## src/rtl/itch_replace_decoder_wide.sv

```systemverilog
// itch_replace_decoder_wide: ITCH Replace Order ('U') decoder taking BEAT_BYTES bytes per beat.
// Parses old/new order refs, shares and price into a valid/ready holding register with drop
// detection and framing-error reporting.
// Optional feature: define REPLACE_STATS_EN to add saturating stat_parsed/stat_invalid/
// stat_dropped counters.
module itch_replace_decoder_wide #(
  parameter int unsigned BEAT_BYTES  = 4,
  parameter logic [7:0]  MSG_TYPE    = 8'h55,
  parameter int unsigned MSG_LENGTH  = 27,
  parameter logic [3:0]  PARSED_TYPE = 4'd4
) (
  input  logic                    clk,
  input  logic                    rst,
  input  logic [8*BEAT_BYTES-1:0] data_in,
  input  logic                    valid_in,
  input  logic                    sop_in,
  input  logic                    out_ready,
  output logic                    replace_out_valid,
  output logic [3:0]              replace_parsed_type,
  output logic [63:0]             replace_old_order_ref,
  output logic [63:0]             replace_new_order_ref,
  output logic [31:0]             replace_shares,
  output logic [31:0]             replace_price,
  output logic                    replace_packet_invalid,
  output logic                    replace_drop
`ifdef REPLACE_STATS_EN
  ,
  output logic [15:0]             stat_parsed,
  output logic [15:0]             stat_invalid,
  output logic [15:0]             stat_dropped
`endif
);

  localparam int unsigned IDX_W       = $clog2(MSG_LENGTH + BEAT_BYTES);
  // Payload bytes 1..24; byte 1 sits in the most significant byte of the accumulator.
  localparam int unsigned FIELD_BYTES = 24;

  typedef enum logic [1:0] {StIdle, StParse, StSkip} state_e;

  state_e                   state_q, state_d;
  logic [IDX_W-1:0]         idx_q, idx_d, beat_base;
  logic [8*FIELD_BYTES-1:0] acc_q, acc_d, hold_q, hold_d;
  logic                     hold_valid_q, hold_valid_d;
  logic                     invalid_q, drop_q, drop_d;
  logic                     sop_beat, type_ok, last_beat;
  logic                     start, capture, clear_acc, complete, invalid;

  assign sop_beat  = valid_in & sop_in;
  assign type_ok   = (data_in[7:0] == MSG_TYPE);
  // Final beat once the beat reaches byte MSG_LENGTH-1 (covers a partial last beat).
  assign last_beat = (32'(idx_q) + BEAT_BYTES) >= MSG_LENGTH;
  // A fresh sop always maps lane 0 to message byte 0.
  assign beat_base = start ? '0 : idx_q;

  // State register and byte counter
  always_ff @(posedge clk or negedge rst) begin
    if (!rst) begin
      state_q <= StIdle;
      idx_q   <= '0;
    end else begin
      state_q <= state_d;
      idx_q   <= idx_d;
    end
  end

  // Next-state logic: framing, capture enables, completion and framing errors
  always_comb begin
    state_d   = state_q;
    idx_d     = idx_q;
    start     = 1'b0;
    capture   = 1'b0;
    clear_acc = 1'b0;
    complete  = 1'b0;
    invalid   = 1'b0;
    unique case (state_q)
      StIdle: start = sop_beat;
      StParse: begin
        if (!valid_in) begin
          invalid   = 1'b1;
          clear_acc = 1'b1;
          state_d   = StIdle;
          idx_d     = '0;
        end else if (sop_in) begin
          // Truncated message: report it and decode the new beat as a fresh sop.
          invalid = 1'b1;
          start   = 1'b1;
        end else begin
          capture = 1'b1;
          if (last_beat) begin
            complete = 1'b1;
            state_d  = StIdle;
            idx_d    = '0;
          end else begin
            idx_d = idx_q + IDX_W'(BEAT_BYTES);
          end
        end
      end
      StSkip: begin
        if (sop_beat) begin
          start = 1'b1;
        end else if (valid_in) begin
          if (last_beat) begin
            state_d = StIdle;
            idx_d   = '0;
          end else begin
            idx_d = idx_q + IDX_W'(BEAT_BYTES);
          end
        end
      end
      default: begin
        state_d = StIdle;
        idx_d   = '0;
      end
    endcase
    if (start) begin
      state_d   = type_ok ? StParse : StSkip;
      idx_d     = IDX_W'(BEAT_BYTES);
      clear_acc = 1'b1;
      capture   = type_ok;
    end
  end

  // Field accumulator: each lane drops its byte into the matching payload slot
  always_comb begin
    acc_d = clear_acc ? '0 : acc_q;
    if (capture) begin
      for (int unsigned k = 0; k < BEAT_BYTES; k++) begin
        if ((32'(beat_base) + k) >= 1 && (32'(beat_base) + k) <= FIELD_BYTES) begin
          acc_d[8*(FIELD_BYTES - (32'(beat_base) + k)) +: 8] = data_in[8*k +: 8];
        end
      end
    end
  end

  // Holding register handshake: accept frees the slot, a completion into a busy slot drops
  always_comb begin
    hold_valid_d = hold_valid_q & ~out_ready;
    hold_d       = hold_q;
    drop_d       = 1'b0;
    if (complete) begin
      if (hold_valid_d) begin
        drop_d = 1'b1;
      end else begin
        hold_valid_d = 1'b1;
        hold_d       = acc_d;
      end
    end
  end

  // Datapath and pulse registers
  always_ff @(posedge clk or negedge rst) begin
    if (!rst) begin
      acc_q        <= '0;
      hold_q       <= '0;
      hold_valid_q <= 1'b0;
      invalid_q    <= 1'b0;
      drop_q       <= 1'b0;
    end else begin
      acc_q        <= acc_d;
      hold_q       <= hold_d;
      hold_valid_q <= hold_valid_d;
      invalid_q    <= invalid;
      drop_q       <= drop_d;
    end
  end

  // Output decode from the holding register
  always_comb begin
    replace_out_valid      = hold_valid_q;
    replace_parsed_type    = hold_valid_q ? PARSED_TYPE : 4'd0;
    replace_old_order_ref  = hold_q[191:128];
    replace_new_order_ref  = hold_q[127:64];
    replace_shares         = hold_q[63:32];
    replace_price          = hold_q[31:0];
    replace_packet_invalid = invalid_q;
    replace_drop           = drop_q;
  end

`ifdef REPLACE_STATS_EN
  logic [15:0] stat_parsed_q, stat_invalid_q, stat_dropped_q;

  // Saturating event counters, cleared only by reset
  always_ff @(posedge clk or negedge rst) begin
    if (!rst) begin
      stat_parsed_q  <= '0;
      stat_invalid_q <= '0;
      stat_dropped_q <= '0;
    end else begin
      if (complete && stat_parsed_q != 16'hFFFF) stat_parsed_q <= stat_parsed_q + 16'd1;
      if (invalid && stat_invalid_q != 16'hFFFF) stat_invalid_q <= stat_invalid_q + 16'd1;
      if (drop_d && stat_dropped_q != 16'hFFFF) stat_dropped_q <= stat_dropped_q + 16'd1;
    end
  end

  assign stat_parsed  = stat_parsed_q;
  assign stat_invalid = stat_invalid_q;
  assign stat_dropped = stat_dropped_q;
`endif

endmodule

```

## config.mk

```make
export PLATFORM = asap7
export DESIGN_NAME = itch_replace_decoder_wide
export DESIGN_NICKNAME = d
export VERILOG_FILES = /design/src/rtl/itch_replace_decoder_wide.sv
export SDC_FILE = /design/constraint.sdc
export NUM_CORES = 1
export LEC_CHECK = 0
export ABC_AREA = 1
export BUFFER_PORTS_ARGS = -buffer_cell BUFx2_ASAP7_75t_R
export CAP_MARGIN = 20
export CORE_MARGIN = 1
export CORE_UTILIZATION = 30
export CORNER = TC
export CTS_CLUSTER_DIAMETER = 30
export DETAILED_ROUTE_END_ITERATION = 8
export SYNTH_ARGS = -nofsm -noshare
export SYNTH_HDL_FRONTEND = slang
export SYNTH_SLANG_ARGS = --single-unit
```

## constraint.sdc

```tcl
# times in ps, capacitances in fF
create_clock -name clk -period 850 [get_ports clk]
set_clock_uncertainty 10 [all_clocks]
set_input_delay 170 -clock clk [delete_from_list [all_inputs] [get_ports clk]]
set_output_delay 170 -clock clk [all_outputs]
set_load 1 [all_outputs]
```

### Yosys cells after proc, flatten, opt, wreduce, memory -nomap -nowiden

Index checks and enable logic that the tools add are counted.

| operators by class | value |
|---|---|
| $add $sub $neg | 13 |
| magnitude comparators | 9 |
| equal/unequal tests | 7 |
| shift-type cells | 8 |
| mux-type cells | 50 |
| bitwise gates (word level) | 4 |
| reduce and logical (&&, ||, !) cells | 7 |

Operators with widths:

| cell | number |
|---|---|
| $mux 192 | 9 |
| $bwmux 192 | 4 |
| $shift 8x34->192 const A | 4 |
| $shiftx 8x34->192 | 4 |
| $neg 32->34 | 4 |
| $ge 32x1->1 const B | 3 |
| $le 32x5->1 const B | 3 |
| $mux 5 | 7 |
| $sub 5x6->7 const A | 3 |
| $mux 1 | 19 |
| $pmux 5 s3 | 1 |
| $mux 2 | 7 |
| $add 5x2->6 const B | 2 |
| $eq 8x7->1 const B | 1 |
| $add 5x1->6 const B | 1 |
| $add 5x3->6 const B | 1 |
| $ge 6x5->1 const B | 1 |
| $ne 3x3->1 const B | 2 |
| $pmux 2 s3 | 1 |
| $sub 5x5->6 const A | 1 |
| $add 5x3->5 const B | 1 |
| $ge 5x1->1 const B | 1 |
| $le 5x5->1 const B | 1 |
| $logic_and 1x1->1 | 4 |
| other kinds (11) | 13 |

| word-level totals | value |
|---|---|
| register bits after elaboration | 394 |
| input port bits | 37 |
| logic and storage cells | 105 |

### Longest topological paths before layout

Gate-level depths: netlist of the first run.

| depth | value |
|---|---|
| depth after elaboration | 19 |
| gate-level depth with buffers | 16 |
| depth with buffers taken out | 14 |

### Least setup slack after synthesis of the first run

No wires, ideal clock.

| timing | value |
|---|---|
| kind | input-to-reg |
| start point | in sop_in |
| end point | reg hold_q[67] |
| data arrival time | 496.2 ps |
| data required time | 814.5 ps |
| setup slack | 318.3 ps |
| stages on the path | 14 |
| path buffers | 2 |
| cell sequence | NAND2x2 -> OAI21x1 -> BUFx3 -> NOR2x2 -> NOR2x1 -> INVx1 -> NOR2x1 -> INVx2 -> BUFx3 -> OA21x2 -> OAI21x1 -> AOI21x1 -> OAI21x1 -> AOI21x1 |

| between the ends | value |
|---|---|
| cells in the longest elaborated chain, start to end | 19 |
| elaborated cells on any way between the ends | 59 |
| those cells by class | 11 x add/sub; 8 x order compare; 8 x shift; 26 x mux; 1 x bitwise; 5 x reduce/logical |

RTL lines:

| item | line | source |
|---|---|---|
| start, declared | 16 | `input logic sop_in,` |
| branches (longest 19 deep; another with $neg 32->34) | -- |  |
| end signal, assigned | 160 | `hold_q <= hold_d;` |
| end, declared | 42 | `logic [8*FIELD_BYTES-1:0] acc_q, acc_d, hold_q, hold_d;` |

Parallel ways; which one is timed is not known. The select of a mux whose other input is x is not followed.
A chain may end at the register's enable or synchronous reset.

### Worst setup path after layout of the first run

| timing | value |
|---|---|
| start point | reg idx_q[1] |
| end point | reg hold_q[116] |

| between the ends | value |
|---|---|
| cells in the longest elaborated chain, start to end | 16 |
| elaborated cells on any way between the ends | 51 |
| those cells by class | 12 x add/sub; 9 x order compare; 8 x shift; 17 x mux; 5 x reduce/logical |

RTL lines:

| item | line | source |
|---|---|---|
| start, declared | 41 | `logic [IDX_W-1:0] idx_q, idx_d, beat_base;` |
| start signal, assigned | 62 | `idx_q <= idx_d;` |
| $mux 5 * | 53 | `assign beat_base = start ? '0 : idx_q;` |
| branches (longest 13 deep; another with $neg 32->34) | -- |  |
| $mux 192 * | 128 | `if ((32'(beat_base) + k) >= 1 && (32'(beat_base) + k) <= FIELD_BYTES) begin` |
| $mux 192 * | 126 | `if (capture) begin` |
| named net acc_d[116] | 42 |  |

Mark *: on every way through the listed nets, which the timed path passes. The select of a mux whose other input is x is not followed.

==> out/summary.txt, run 1 <==
Result of the run -> complete, no violations
Final core utilization -> 0.330
Crit path capture type -> flop
Largest area contributor in the netlist -> DFFASRHQNx1
Cts repair resizes -> 0
CP arrival -> 761 ps
Setup crit end -> hold_q[116]$_DFFE_PN0P_
Min Tclk post-route -> 691 ps
IO Port Bufs -> 232
Post-synthesis register bit count -> 394
Count of pins over their slew limit -> 0
Final WS setup -> 159 ps
Die outline width -> 41.5 um
Crit Path Max Fanout -> 20
# hold bufs at CTS -> 0
Layout area overhead -> 9.48%
Most frequent cell after synthesis -> INVx1
Number of global-route vias before repair -> 33.4k
Simple logic cell fraction of the synthesized area -> 0.264
Fmax -> 1450 MHz
Share of post-route cells with drive strength above 1 -> 0.179
Largest net degree at the start of global routing -> 139
Critical path cell sequence -> INVx1, AO21x1, NAND2x1, NOR2x2, BUFx3, NOR2x1, INVx1, AO21x1, AO21x1, NAND2x1, AO21x2, AO21x1
Post-synthesis adder-cell area fraction -> 0
Worst slack, placed -> 138 ps
Hold Path Depth -> 2
Top sig layer -> M7
Leak pwr -> 474 nW
Hold Crit Class -> reg2reg
M2 WL -> 5900 um
CTS clk-pin slew, worst paths -> 20 ps
Max VDD drop -> 1.20 mV
Area of the mapped netlist -> 469 um2
Post-synthesis compound-gate area fraction -> 0.307
Slowest cell on crit path -> NOR2x1
Setup crit start -> idx_q[1]$_DFFE_PN0P_
Slew HR -> 0.0139
# setup viols final -> 0
H-tree Lvls -> 1
Worst slew pin tran -> 316 ps
RSZ-0062 raised after global routing -> no
M3 WL -> 8330 um
GP Congestion -> 0.734
WL/cell -> 3.70 um
Number of clock sinks -> 394
Synth top area share -> 0.318
Hold slack final -> 57.3 ps
Setup tns final -> 0 ps
CTS tree -> done
Synth top area cells -> DFFASRHQNx1 (32%), AOI21x1 (11%), NOR2x1 (9.9%)
Period utilisation layout -> 0.813
Drt total wl -> 18100 um
Ys Warns -> 1
Hold path start -> acc_q[185]$_DFF_PN0_
DR iter-0 viols -> 976
ANT cells -> 0
Vias per std cell -> 8.15
First-pass DRT Iterations -> 4
Final HPWL DP -> 13300 um
I/O Pins -> 236
Root buf cell -> BUFx8
DP Area -> 503 um2
Worst reg2reg setup slack -> 159 ps
Inst Count DP -> 4834
Standard-cell rows -> 146
Die area -> 1730 um2
Post-CTS Setup Bufs -> 0
Max cap viols -> 0
Prevailing post-synth register cell -> DFFASRHQNx1
Vias -> 39.8k
Reg2reg end -> hold_q[116]$_DFFE_PN0P_
P per Cell Area -> 2020 nW/um2
Critical path's top delay family -> simple AND/OR/NAND/NOR gates
Cts bufs inserted -> 24
Power Total -> 1.04 mW
Final ANT Viol Nets -> 0
Async set-or-reset flop fraction in the synthesized netlist -> 1.00
Initial core utilization -> 0.302
Core area -> 1560 um2
Fillers -> 7750
Nets -> 4532
WP data required -> 920 ps
Seq/Total Area, Yosys -> 0.318
Crit-path most repeated cell -> AO21x1
Max incr delay on CP -> 105 ps
Max Buffers Root-to-Sink -> 3
Reg2reg path depth -> 12
Wire length on M4 -> 2760 um
Post-synthesis cell count -> 4030
Startpoint types -> flop
Finished Layout Cells -> 4879
Die Y -> 41.5 um
GRT Residual Overflow -> 0
Syn avg cell area -> 0.116 um2
Worst-Skew Late Latency -> 109 ps
GRT Util Overall -> 0.122
Reg2reg start -> idx_q[1]$_DFFE_PN0P_
# DRC -> 0
Fin area -> 514 um2
XOR/XNOR Fraction of Synth Area -> 0.00171
Distinct cells, synth -> 38
Synth cell count leaders -> INVx1 (630), NOR2x1 (531), AOI21x1 (447)
Critical path class -> reg2reg
Largest family of logic cells by synthesized area -> compound AO/OA/AOI/OAI gates
Final hold viol count -> 0
CP Buf/Inv Count -> 3
First-pass GRT wire length -> 24500 um
Crit path depth -> 12
-- state kept, by name, summed over array words and instances (netlist names) --
name	flops
acc_q	192
hold_q	192
idx_q	5
replace_drop	1
replace_out_valid	1
replace_packet_invalid	1
state_q	2
-- worst min-delay path, delay by kind of cell, from the launching register on --
kind | cells | cell delay [ps]
AO/OA/AOI/OAI | 2 | 35
flip-flops | 1 | 52
-- metal layers --
layer  track usage  vias to the layer above
M6         0.00238                       17
M3           0.237                     3555
M4          0.0575                      591
M1               -                    13400
M5          0.0400                       54
M7         0.00183                        -
M2           0.262                    22100
-- placed cells by master (no fill, tap or decap), types with 16 or more instances in the layout --
cell type / synthesis / layout
OR4x1: 16 / 16
OR3x1: 143 / 143
BUFx16f: 0 / 21
OA21x2: 192 / 192
DFFASRHQNx1: 394 / 394
NAND2x1: 346 / 346
AOI21x1: 447 / 447
AND2x2: 180 / 180
NOR3x1: 16 / 16
TIEHIx1: 1 / 394
BUFx3: 33 / 86
BUFx6f: 1 / 26
BUFx2: 264 / 234
OAI21x1: 316 / 316
OAI22x1: 16 / 16
AOI22x1: 21 / 21
NAND3x1: 23 / 23
INVx1: 630 / 625
NOR2x1: 531 / 531
AND3x1: 73 / 73
AO21x1: 314 / 314
-- report_power, final --
group | internal, mW | total [mW] | switching [mW]
Combinational | 0.0703 | 0.296 | 0.225
Sequential | 0.305 | 0.308 | 0.00321
Clock | 0.206 | 0.433 | 0.227
-- final cells by class --
type / instances / area [um2] / share of cell area
Clock buffer: 29 / 7.86 / 0.0153
Clock inverter: 15 / 2.20 / 0.00429
Inverter: 641 / 28.3 / 0.0552
Multi-Input combinational cell: 2690 / 269 / 0.523
Sequential cell: 394 / 149 / 0.291
Tap cell: 366 / 10.7 / 0.0208
Tie cell: 397 / 17.4 / 0.0338
Timing Repair Buffer: 347 / 29.2 / 0.0568
-- how the worst min path moves through the flow --
stage	endpoint	slack (ps)
after floorplan	acc_q[191]$_DFF_PN0_	56
after global placement	acc_q[191]$_DFF_PN0_	59
after detailed placement	hold_q[144]$_DFFE_PN0P_	60
after CTS	hold_q[185]$_DFFE_PN0P_	55
after global routing	hold_q[185]$_DFFE_PN0P_	59
final	hold_q[185]$_DFFE_PN0P_	57
-- cells by family (layout without fill, tap and decap cells) --
logic type / after synthesis / count (layout)
XOR/XNOR: 5 / 5
AND/OR/NAND/NOR: 1361 / 1361
buffers and inverters: 944 / 1032
other: 2 / 397
AO/OA/AOI/OAI: 1324 / 1324
flip-flops: 394 / 394
Note: power is estimated with default switching activity, not from simulation.
==> run 2: changes to the inputs <==
clock period = 590 ps   (was 850 ps; I/O delays follow)
==> run 2 against run 1 <==
Against the previous run: cell count is 1.5% higher; global-route usage is 0.29 points higher; clock power is 46% higher; hold slack worse by 37 ps; worst setup slack worse by 110 ps; core utilization is 0.53 points higher; cell area is 1.6% higher; total power is 47% higher; critical path type unchanged; largest cell class unchanged.
==> out/summary.txt, run 2 (synthesis results as in run 1) <==
Result of the run -> complete, no violations
GRT Util Overall -> 0.125 (+0.00294)
Max cap viols -> 0 (unchanged)
Cts bufs inserted -> 24 (unchanged)
Post-CTS Setup Bufs -> 0 (unchanged)
Final ANT Viol Nets -> 0 (unchanged)
Startpoint types -> flop
P per Cell Area -> 2920 nW/um2 (+45%)
Nets -> 4606 (+1.6%)
I/O Pins -> 236 (unchanged)
RSZ-0062 raised after global routing -> no
DP Area -> 512 um2 (+1.7%)
Die Y -> 41.5 um (unchanged)
First-pass DRT Iterations -> 4 (unchanged)
Vias per std cell -> 8.21 (+0.73%)
Critical path class -> reg2reg
Fillers -> 7803 (+0.68%)
Cts repair resizes -> 0 (unchanged)
Hold slack final -> 20.2 ps (-37.0 ps)
Drt total wl -> 18500 um (+2.3%)
Wire length on M4 -> 2900 um (+5.2%)
Worst-Skew Late Latency -> 105 ps (-3 ps)
Count of pins over their slew limit -> 0 (unchanged)
Worst slack, placed -> 17.6 ps (-120 ps)
ANT cells -> 0 (unchanged)
DR iter-0 viols -> 992 (+1.6%)
Number of global-route vias before repair -> 34.0k (+1.9%)
Initial core utilization -> 0.302 (unchanged)
Most frequent cells in the layout -> INVx1 (625), NOR2x1 (531), AOI21x1 (447)
M3 WL -> 8390 um (+0.66%)
Max Buffers Root-to-Sink -> 3 (unchanged)
Share of post-route cells with drive strength above 1 -> 0.193 (+0.0131)
# setup viols final -> 0 (unchanged)
Register area -> 149 um2 (unchanged)
WL/cell -> 3.73 um (+0.80%)
Root buf cell -> BUFx8
Die outline width -> 41.5 um (unchanged)
GP Congestion -> 0.742 (+1.1%)
Final core utilization -> 0.335 (+0.00529)
Standard-cell rows -> 146 (unchanged)
Final WS setup -> 45.6 ps (-114 ps)
H-tree Lvls -> 1 (unchanged)
Finished Layout Cells -> 4952 (+1.5%)
GRT Residual Overflow -> 0 (unchanged)
# DRC -> 0 (unchanged)
Vias -> 40.6k (+2.2%)
CP arrival -> 612 ps (-149 ps)
Min Tclk post-route -> 544 ps (-146 ps)
Die area -> 1730 um2 (unchanged)
Commonest non-fill, non-tap cell in the layout -> INVx1
Worst reg2reg setup slack -> 46 ps (-114 ps)
# hold bufs at CTS -> 1 (+1)
Period utilisation layout -> 0.923 (+0.110)
Power Total -> 1.53 mW (+47%)
Fin area -> 522 um2 (+1.6%)
Multi-input gate area -> 269 um2 (unchanged)
Final hold viol count -> 0 (unchanged)
Max VDD drop -> 1.81 mV (+51%)
Setup tns final -> 0 ps (unchanged)
CTS clk-pin slew, worst paths -> 18 ps (-2 ps)
Final HPWL DP -> 14000 um (+5.4%)
M2 WL -> 5890 um (-0.15%)
Hold Crit Class -> in2async
Layout area overhead -> 11.2%
Core area -> 1560 um2 (unchanged)
Leak pwr -> 492 nW (+3.8%)
First-pass GRT wire length -> 25000 um (+2.0%)
Largest net degree at the start of global routing -> 101 (-27%)
Worst slew pin tran -> 306 ps (-9.13 ps)
CTS tree -> done
Fmax -> 1840 MHz (+27%)
Inst Count DP -> 4908 (+1.5%)
Slew HR -> 0.0424 (+0.0285)
Crit path capture type -> flop
IO Port Bufs -> 232 (unchanged)
WP data required -> 657 ps (-263 ps)
Crit Path Max Fanout -> 11 (-45%)
Largest registers -> acc_q: 192 flops, hold_q: 192 flops, idx_q: 5 flops
Number of clock sinks -> 394 (unchanged)
==> run 2: cell types whose count changed in the layout (fill, tap and decap cells not counted), sizes merged <==
cell,previous run,this run
BUF,376,453
CKINVDC,3,1
INV,653,651
==> run 2: power breakdown <==
group,switching (mW),internal [mW]
Sequential,0.00292,0.440
Clock,0.310,0.322
Combinational,0.335,0.116
Total,0.648,0.877
==> run 2: area by class of cell <==
class | instances | share of cell area
multi-input cells | 2690 | 0.515
flip-flops and latches | 394 | 0.286
repair buffers | 421 | 0.0717
inverters | 641 | 0.0543
tie cells | 397 | 0.0333
well taps | 366 | 0.0204
clock buffers | 32 | 0.0168
clock inverters | 11 | 0.00243
==> run 2: path summary, 6_finish.rpt <==
check                                     start                     end  cells after the start
setup / recovery           idx_q[3]$_DFFE_PN0P_  hold_q[51]$_DFFE_PN0P_                     13
hold / removal                              rst  hold_q[83]$_DFFE_PN0P_                      2
setup reg to reg           idx_q[3]$_DFFE_PN0P_  hold_q[51]$_DFFE_PN0P_                     13
hold reg to reg            acc_q[191]$_DFF_PN0_    acc_q[191]$_DFF_PN0_                      3
max in group asynchronous                   rst    acc_q[140]$_DFF_PN0_                      3
min in group clk                      out_ready  replace_drop$_DFF_PN0_                      3
==> run 2: worst max-delay path, cell delays in order (launching register included) <==
cell         delay (ps)
DFFASRHQNx1          81
INVx1                48
AO21x1               39
NAND2x1              33
NOR2x2               29
BUFx3                39
NOR2x1               62
NAND2x1              49
OA21x2               36
OAI21x1              10
NAND2x1              12
OAI21x1              20
NAND2x1              18
AOI21x1              14
==> run 2: per-layer routing <==
metal  vias up  GRT usage  share of wire
M5          78     0.0444          0.060
M6          15    0.00721         0.0088
M1       13500          -              -
M7           -    0.00193         0.0022
M2       22600      0.263           0.32
M4         658     0.0611           0.16
M3        3793      0.241           0.45
